==> src/rtl/mini_cpu_issue_ctrl.sv <==
// Issue/writeback controller for a small ALU datapath: accepts 16-bit instructions,
// keeps a 4-entry register file, sequences ALU ops through their latency and retires results.
module mini_cpu_issue_ctrl #(
    parameter int DATA_W      = 8,
    parameter int ALU_LATENCY = 1
) (
    input  logic              clk_i,
    input  logic              reset_i,
    input  logic              instr_valid_i,
    output logic              instr_ready_o,
    input  logic [15:0]       instr_i,
    output logic [DATA_W-1:0] alu_a_o,
    output logic [DATA_W-1:0] alu_b_o,
    output logic [1:0]        alu_sel_o,
    input  logic [DATA_W-1:0] alu_result_i,
    input  logic              alu_zero_i,
    input  logic              alu_carry_i,
    output logic              wb_done_o,
    output logic              flag_zero_o,
    output logic              flag_carry_o,
    output logic              halted_o,
    input  logic [1:0]        dbg_addr_i,
    output logic [DATA_W-1:0] dbg_data_o
);

    typedef enum logic [1:0] {
        ST_IDLE = 2'b00,
        ST_EXEC = 2'b01,
        ST_WB   = 2'b10
    } state_e;

    localparam logic [2:0] OP_LOADI = 3'b100;
    localparam logic [2:0] OP_HALT  = 3'b111;

    state_e            state_q;
    logic [2:0]        cnt_q;
    logic [2:0]        cnt_d;
    logic [DATA_W-1:0] regs_q [4];
    logic [DATA_W-1:0] alu_a_q;
    logic [DATA_W-1:0] alu_b_q;
    logic [1:0]        alu_sel_q;
    logic [1:0]        rd_q;
    logic              wb_done_q;
    logic              flag_zero_q;
    logic              flag_carry_q;
    logic              halted_q;

    logic              accept_s;
    logic [2:0]        op_s;
    logic [1:0]        rd_s;
    logic [1:0]        rs1_s;
    logic [1:0]        rs2_s;
    logic [7:0]        imm_s;

    assign op_s  = instr_i[15:13];
    assign rd_s  = instr_i[12:11];
    assign rs1_s = instr_i[10:9];
    assign rs2_s = instr_i[8:7];
    assign imm_s = instr_i[7:0];

    // Ready is decoded from state only so it never depends on instr_valid_i.
    assign instr_ready_o = (state_q == ST_IDLE) && !halted_q;
    assign accept_s      = instr_valid_i && instr_ready_o;
    assign cnt_d         = cnt_q - 3'd1;

    assign alu_a_o      = alu_a_q;
    assign alu_b_o      = alu_b_q;
    assign alu_sel_o    = alu_sel_q;
    assign wb_done_o    = wb_done_q;
    assign flag_zero_o  = flag_zero_q;
    assign flag_carry_o = flag_carry_q;
    assign halted_o     = halted_q;
    assign dbg_data_o   = regs_q[dbg_addr_i];

    // Issue/execute/writeback sequencer; reset discards any in-flight ALU op.
    always_ff @(posedge clk_i) begin
        if (!reset_i) begin
            state_q      <= ST_IDLE;
            cnt_q        <= 3'd0;
            for (int i = 0; i < 4; i++) begin
                regs_q[i] <= '0;
            end
            alu_a_q      <= '0;
            alu_b_q      <= '0;
            alu_sel_q    <= 2'b00;
            rd_q         <= 2'b00;
            wb_done_q    <= 1'b0;
            flag_zero_q  <= 1'b0;
            flag_carry_q <= 1'b0;
            halted_q     <= 1'b0;
        end else begin
            wb_done_q <= 1'b0;
            case (state_q)
                ST_IDLE: begin
                    if (accept_s) begin
                        case (op_s)
                            3'b000, 3'b001, 3'b010, 3'b011: begin
                                alu_a_q   <= regs_q[rs1_s];
                                alu_b_q   <= regs_q[rs2_s];
                                alu_sel_q <= op_s[1:0];
                                rd_q      <= rd_s;
                                cnt_q     <= 3'(ALU_LATENCY);
                                state_q   <= ST_EXEC;
                            end
                            OP_LOADI: begin
                                regs_q[rd_s] <= DATA_W'(imm_s);
                                wb_done_q    <= 1'b1;
                            end
                            OP_HALT: begin
                                halted_q <= 1'b1;
                            end
                            default: begin
                                state_q <= ST_IDLE;
                            end
                        endcase
                    end
                end
                ST_EXEC: begin
                    // The last decrement lands on the edge ALU_LATENCY after accept.
                    cnt_q <= cnt_d;
                    if (cnt_q == 3'd1) begin
                        state_q <= ST_WB;
                    end
                end
                ST_WB: begin
                    regs_q[rd_q] <= alu_result_i;
                    flag_zero_q  <= alu_zero_i;
                    flag_carry_q <= alu_carry_i;
                    wb_done_q    <= 1'b1;
                    state_q      <= ST_IDLE;
                end
                default: begin
                    state_q <= ST_IDLE;
                end
            endcase
        end
    end

endmodule

==> config.mk <==
export PLATFORM = ihp-sg13g2
export DESIGN_NAME = mini_cpu_issue_ctrl
export DESIGN_NICKNAME = d
export VERILOG_FILES = /design/src/rtl/mini_cpu_issue_ctrl.sv
export SDC_FILE = /design/constraint.sdc
export NUM_CORES = 1
export LEC_CHECK = 0
export ABC_AREA = 1
export BUFFER_PORTS_ARGS = -buffer_cell sg13g2_buf_4
export CAP_MARGIN = 10
export CORE_MARGIN = 24
export CORE_UTILIZATION = 49
export DETAILED_ROUTE_END_ITERATION = 16
export HOLD_SLACK_MARGIN = 0.05
export PLACE_DENSITY = 0.71
export REMOVE_ABC_BUFFERS = 1
export SLEW_MARGIN = 0
export SYNTH_ARGS = -nofsm -noshare
export SYNTH_HDL_FRONTEND = slang
export SYNTH_SLANG_ARGS = --single-unit
==> constraint.sdc <==
create_clock -name clk_i -period 1.3 [get_ports clk_i]
set_input_delay 0.065 -clock clk_i [delete_from_list [all_inputs] [get_ports clk_i]]
set_output_delay 0.065 -clock clk_i [all_outputs]
set_load 0.01 [all_outputs]
==> flow_summary.yaml, run 1 <==
status:
  status: "complete, but fails checks"
  violations: "fanout limit"
pwr:
  ir_drop_mv: 7.23
  p_per_area_nw_per_um2: 535
  power_frac_comb_pct: 9.5
  clkPwrFrac_pct: 32.4
  internal_power_uw: 3750
  seqPwrFrac_pct: 58.1
  power_switching_share_pct: 17.6
  power_switching_uw: 802
  p_leak_uw: 0.291
worst_hold_path:
  holdPathStages: 3
  hold_path.class: "in2reg"
clocking:
  h-tree-depth: 4
  clock_latency_ns: 0.33
  root_buffer: "buf_4"
  clk_pin_slew_ns: 0.03
  numCtsBuffers: 17
  cts_tree: "built"
  clock_sinks: 61
  cts_max_path_buffers: 2
drt:
  vias_per_cell: 5.58
  vias: 3643
  wl_per_cell_um: 22.0
  dr.first_iter.drc_count: 276
  firstDrtPassIters: 4
  routed_wl_um: 14400
  ant_nets: 0
  drc: 0
die:
  core_area_um2: 12400
  die_h_um: 161
  dieArea_um2: 25900
  ios: 62
  nWellTaps: 0
  die_w_um: 161
  initial_core_util_pct: 50.6
  row_count: 29
timing:
  drv_fanout: 1
  timing.fmax_mhz: 785
  setup_viol: 0
  whs_ns: 0.0519
  final_max_slew_viol_count: 0
  skew_ns: 0.00555
  fin_crit_sh_pct: 97.9
  hold_viol_final: 0
  worstMarginPinSlew_ns: 0.194
  setup_tns_ns: 0
  period_minus_slack_ns: 1.27
  relSlewSlack_pct: 92.2
critical_path:
  worst-r2r-setup-slack_ns: 0.03
  arrival_ns: 1.49
  endpoint_kind: "flop"
  path_class: "reg2reg"
  startpoint_type: "flop"
  r2r_cells: 10
  critPathMaxFanout: 8
  cp.required_ns: 1.51
final_layout:
  areaGrowthSynthToFinish_pct: 36.0
  final-instance-count-excl-fill: 653
  drive_gt1_share_pct: 17.3
  nets: 683
  antennaDiodeCount: 0
grt:
  antenna_found_initial: 0
  overflow: 0
  grt_pass1_wl_um: 22700
  grt_util_all_layers_pct: 7.69
  grt_pass1_vias: 3567
  grt_start_max_net_pins: 17
synth:
  synth.avg_cell_area_um2: 13.5
  yosys_warnings: 1
  synth_area_leaders: "dfrbpq_1 (48%), o21ai_1 (12%), nand2_1 (11%), a21oi_1 (8.4%), nand3_1 (5.1%)"
  synth_cell_types: 25
  synth_top_area_share_pct: 47.8
  synth-main-ff-cell: "dfrbpq_1"
  synth_seq_area_share_pct: 47.8
  synth_top_area_cell: "dfrbpq_1"
  syn-cell-area_um2: 6260
  yosysMostFrequentCell: "nand2_1"
  synth_common_cells: "nand2_1 (93), o21ai_1 (80), dfrbpq_1 (61), a21oi_1 (58), inv_1 (54)"
  syn_inst: 462
  synth-seq-cells: 61
place:
  place_inst: 602
  io_buffers: 61
  dp_hpwl_um: 11300
  gp_congestion: 0.504
job:
  cap_violations: 0
[metrics by stage]
stage / utilization [%] / total power (uW) / cell area, um^2 / setup slack, ns
finish: 68.8 / 4550 / 8510 / 0.0267
global placement: 62.4 / 3060 / 7720 / 0.0977
floorplan: - / 2850 / 6520 / -0.177
detailed placement: 62.4 / 3070 / 7720 / -0.00195
global route: 68.8 / 4720 / 8510 / -0.0512
CTS: 67.2 / 4570 / 8310 / 0.00546
[what timing repair did]
item / in CTS / in global routing
setup buffers: 1 / 19
hold buffers: 11 / 0
endpoints found under the setup margin: 1 / 38
gates resized for setup: 0 / 7
endpoints found under the hold margin: 9 / 0
pin swaps: 1 / 12
[layer usage]
| metal | GRT usage (%) | vias up | wire [um] |
|---|---|---|---|
| Metal1 | - | 1903 | - |
| Metal5 | 0 | - | 0 |
| Metal2 | 19.6 | 1616 | 7570 |
| Metal3 | 12.0 | 124 | 6260 |
| Metal4 | 0.0347 | 0 | 552 |
[worst max-delay path: stages (launching register included)]
cell	delay, ns
dfrbpq_1	0.21
nor2_2	0.08
nand3_1	0.10
buf_4	0.10
nor2_2	0.10
nand3_1	0.14
nand2_2	0.09
nand2_2	0.08
buf_2	0.14
nand3_1	0.06
nand2_1	0.06
[path summary, 6_finish.rpt]
path,start,end
setup / recovery,state_q[0],regs_q[2][0]
hold reg to reg,alu_a_o[1],alu_a_o[1]
setup reg to reg,state_q[0],regs_q[2][0]
hold / removal,reset_i,state_q[0]
[power groups by stage]
stage	Combinational (uW)	Sequential [uW]	Clock, uW
finish	433	2650	1470
global route	482	2650	1590
CTS	419	2650	1500
detailed placement	401	2670	0
global placement	392	2670	0
floorplan	173	2670	0
[state kept, by name, summed over array words and instances, names as in the netlist]
signal	cells
alu_a_o	8
flag_carry_o	1
cnt_q	3
alu_sel_o	2
state_q	2
rd_q	2
regs_q	32
halted_o	1
wb_done_o	1
alu_b_o	8
flag_zero_o	1
[cell families (layout without fill, tap and decap cells)]
logic type / count (synthesis) / count (layout) / share of synthesized area, %
DFF: 61 / 61 / 47.8
and+or+nand+nor: 173 / 173 / 22.3
AOI/OAI and AO/OA: 148 / 148 / 21.9
other: 1 / 61 / 0.116
buffers and inverters: 79 / 210 / 7.92
[placed cells by master (no fill, tap or decap), drive strengths merged, types with 8 or more instances in the layout]
cell         Yosys  routed
inv             57      60
a22oi            8       8
nand3           35      35
tiehi            1      61
dfrbpq          61      61
dlygate4sd3      0      11
nor2            26      26
o21ai           80      80
nand2          101     101
buf             22     139
a21oi           59      59
[final cells by class]
type | instances | area [um^2]
clock buffers | 17 | 392
clock inverters | 3 | 16.3
flip-flops and latches | 61 | 2990
inverters | 57 | 328
fillers | 632 | 3860
repair buffers | 133 | 1570
tie cells | 61 | 443
multi-input cells | 321 | 2770
No activity file was read; power rests on OpenSTA's default activity.
==> run 2: changes to the inputs <==
--- a/config.mk
+++ b/config.mk
@@ -5,7 +5,7 @@
 export SDC_FILE = /design/constraint.sdc
 export NUM_CORES = 1
 export LEC_CHECK = 0
-export ABC_AREA = 1
+export ABC_AREA = 0
 export BUFFER_PORTS_ARGS = -buffer_cell sg13g2_buf_4
 export CAP_MARGIN = 10
 export CORE_MARGIN = 24
@@ -14,6 +14,7 @@
 export HOLD_SLACK_MARGIN = 0.05
 export PLACE_DENSITY = 0.71
 export REMOVE_ABC_BUFFERS = 1
+export SKIP_CTS_REPAIR_TIMING = 1
 export SLEW_MARGIN = 0
 export SYNTH_ARGS = -nofsm -noshare
 export SYNTH_HDL_FRONTEND = slang
==> run 2 against run 1 <==
Compared with the run above: the flow still finishes with violations (fanout limit); setup slack better by 0.046 ns; fmax is 3.8% higher; first-iteration DRC count is 59% lower; combinational power is 19% lower; worst hold slack hardly changed; critical path depth is 4 lower; clock power hardly changed; via count is 28% lower; non-clock buffer count is 26 lower; power is 3.6% lower; design area is 4.5% lower; die area is 1.9% lower; highest routed layer unchanged.
==> flow_summary.yaml, run 2 <==
synth:
  synth_seq_area_share_pct: 49.1
  synth_top_area_cell: "dfrbpq_1"
  syn-cell-area_um2: 6090
  synth_cell_types: 27
  synth.avg_cell_area_um2: 19.6
  synth_common_cells: "dfrbpq_1 (61), nand2_1 (30), nand2b_1 (30), and2_1 (26), mux2_1 (25)"
  synth-main-ff-cell: "dfrbpq_1"
  syn_inst: 310
  synth_top_area_share_pct: 49.1
  yosysMostFrequentCell: "dfrbpq_1"
  synth-seq-cells: 61
  yosys_warnings: 1
  synth_area_leaders: "dfrbpq_1 (49%), mux4_1 (15%), mux2_1 (7.4%), nand2b_1 (4.5%), and2_1 (3.9%)"
pwr:
  p_per_area_nw_per_um2: 541
  power_switching_uw: 690
  p_leak_uw: 0.285
  seqPwrFrac_pct: 58.7
  power_switching_share_pct: 15.7
  clkPwrFrac_pct: 33.3
  ir_drop_mv: 12.0
  power_frac_comb_pct: 8.0
  internal_power_uw: 3700
timing:
  timing.fmax_mhz: 815
  rsz0062_at_grt: "yes"
  worstMarginPinSlew_ns: 0.191
  hold_viol_final: 0
  final_max_slew_viol_count: 0
  period_minus_slack_ns: 1.23
  fin_crit_sh_pct: 94.4
  timing.final.ws_setup_ns: 0.0732
  skew_ns: 0.00594
  drv_fanout: 1
  relSlewSlack_pct: 92.4
  setup_viol: 0
clocking:
  h-tree-depth: 4
  clock_latency_ns: 0.33
  clock_sinks: 61
  numCtsBuffers: 17
  cts_tree: "built"
  clk_pin_slew_ns: 0.03
  root_buffer: "buf_4"
  cts_max_path_buffers: 2
grt:
  grt_pass1_vias: 2683
  antenna_found_initial: 0
  grt_util_all_layers_pct: 6.68
  grt_start_max_net_pins: 17
  grt_pass1_wl_um: 18900
  overflow: 0
critical_path:
  endpoint_kind: "flop"
  r2r_end: "regs_q[1][3]"
  startpoint_type: "flop"
  cp_slowest_cell: "and4_2"
  worstReg2RegStart: "state_q[0]"
  worst-r2r-setup-slack_ns: 0.07
  arrival_ns: 1.44
  path_cells: "nor3_2 > and4_2 > a21o_2 > nand3_1 > buf_2 > mux2_1"
  startpoint: "state_q[0]"
  crit_path_end: "regs_q[1][3]"
  path_class: "reg2reg"
  cp.required_ns: 1.51
  critPathMaxFanout: 6
  slowest_delay_ns: 0.22
  r2r_cells: 6
die:
  row_count: 28
  initial_core_util_pct: 51.7
  die_h_um: 159
  dieArea_um2: 25400
  ios: 62
  core_area_um2: 11800
  nWellTaps: 0
  die_w_um: 159
drt:
  firstDrtPassIters: 4
  ant_nets: 0
  dr.first_iter.drc_count: 112
  vias_per_cell: 5.55
  routed_wl_um: 12500
  vias: 2613
  wl_per_cell_um: 26.6
  drc: 0
final_layout:
  final_cell_mix: "buf_4 (65), dfrbpq_1 (61), tiehi (61)"
  utilization_pct: 68.9
  drive_gt1_share_pct: 20.8
  antennaDiodeCount: 0
  multi_input_area_um2: 2880
  areaGrowthSynthToFinish_pct: 33.4
  nets: 501
  fill_cells: 549
  seq_area_um2: 2990
  final_common_cell: "buf_4"
  top_register: "regs_q"
  largest_reg_flops: 32
status:
  violations: "fanout limit"
  status: "complete, but fails checks"
place:
  io_buffers: 61
  dp_hpwl_um: 9660
  gp_congestion: 0.518
  preCtsSetupSlack_ns: 0.00979
job:
  cap_violations: 0
worst_hold_path:
  hold_path.class: "in2reg"
## run 2: cell count changes in the layout (fill, tap and decap cells not counted), sizes merged, moves of 3 or more
cell / before / now
nand3: 35 / 1
mux2: 0 / 25
nand2: 101 / 30
mux4: 0 / 24
a22oi: 8 / 11
nor2: 26 / 17
o21ai: 80 / 9
inv: 60 / 9
a21oi: 59 / 24
buf: 139 / 113
nor3: 4 / 7
and2: 0 / 26
nand2b: 2 / 30
## run 2: final cells by class
| cell class | count | area share (%) |
|---|---|---|
| Tie cell | 61 | 5.45 |
| Multi-Input combinational cell | 216 | 35.4 |
| Timing Repair Buffer | 107 | 16.9 |
| Inverter | 6 | 0.402 |
| Clock inverter | 3 | 0.201 |
| Clock buffer | 17 | 4.82 |
| Sequential cell | 61 | 36.8 |
## run 2: logic make-up (layout without fill, tap and decap cells)
kind of cell              count (synthesis)  count (layout)  synth area share [%]
and+or+nand+nor                         120             120                  17.0
DFF                                      61              61                  49.1
muxes                                    49              49                  22.5
AOI/OAI and AO/OA                        46              46                  7.32
buffers and inverters                    32             133                  3.75
other                                     1              61                 0.119
xor gates and xnor gates                  1               1                 0.238
## run 2: per-stage QoR
| step | hold WS, ns | setup TNS (ns) | power [uW] | std cells | instance area [um^2] |
|---|---|---|---|---|---|
| after floorplan | 0.147 | -3.45 | 2770 | 344 | 6330 |
| after global placement | 0.238 | 0 | 2920 | 440 | 7510 |
| after detailed placement | 0.243 | 0 | 2930 | 440 | 7510 |
| after CTS | -0.107 | -0.0449 | 4390 | 460 | 7910 |
| after global routing | 0.0505 | -0.00101 | 4520 | 471 | 8120 |
| final | 0.0521 | 0 | 4390 | 471 | 8120 |
## run 2: critical path, delay by kind of cell (launching register included)
kind	cells	cell delay (ns)
buffers and inverters	1	0.14
flip-flops	1	0.21
multiplexers	1	0.14
AND/OR/NAND/NOR	3	0.48
AO/OA/AOI/OAI	1	0.16
## run 2: routing by layer
layer	track usage [%]	vias to the layer above	wire length (um)
Metal3	10.5	29	5390
Metal2	17.0	1158	6900
Metal1	-	1426	-
Metal4	0	0	219
Metal5	0	-	0
## run 2: power by group through the flow
stage,Sequential [uW],Clock [uW],Combinational [uW]
finish,2580,1460,351
global route,2580,1570,377
detailed placement,2600,0,326
CTS,2580,1480,326
floorplan,2600,0,168
global placement,2600,0,323
## run 2: worst min path at each step
stage	start	end	slack, ns	cells past startpoint
2_1_floorplan	reset_i	cnt_q[0]	0.15	2
3_3_place_gp	alu_zero_i	flag_zero_o	0.24	3
3_5_place_dp	alu_carry_i	flag_carry_o	0.24	3
4_1_cts	alu_carry_i	flag_carry_o	-0.11	3
5_1_grt	instr_i[6]	regs_q[0][6]	0.05	4
6_report	alu_result_i[0]	regs_q[0][0]	0.05	4
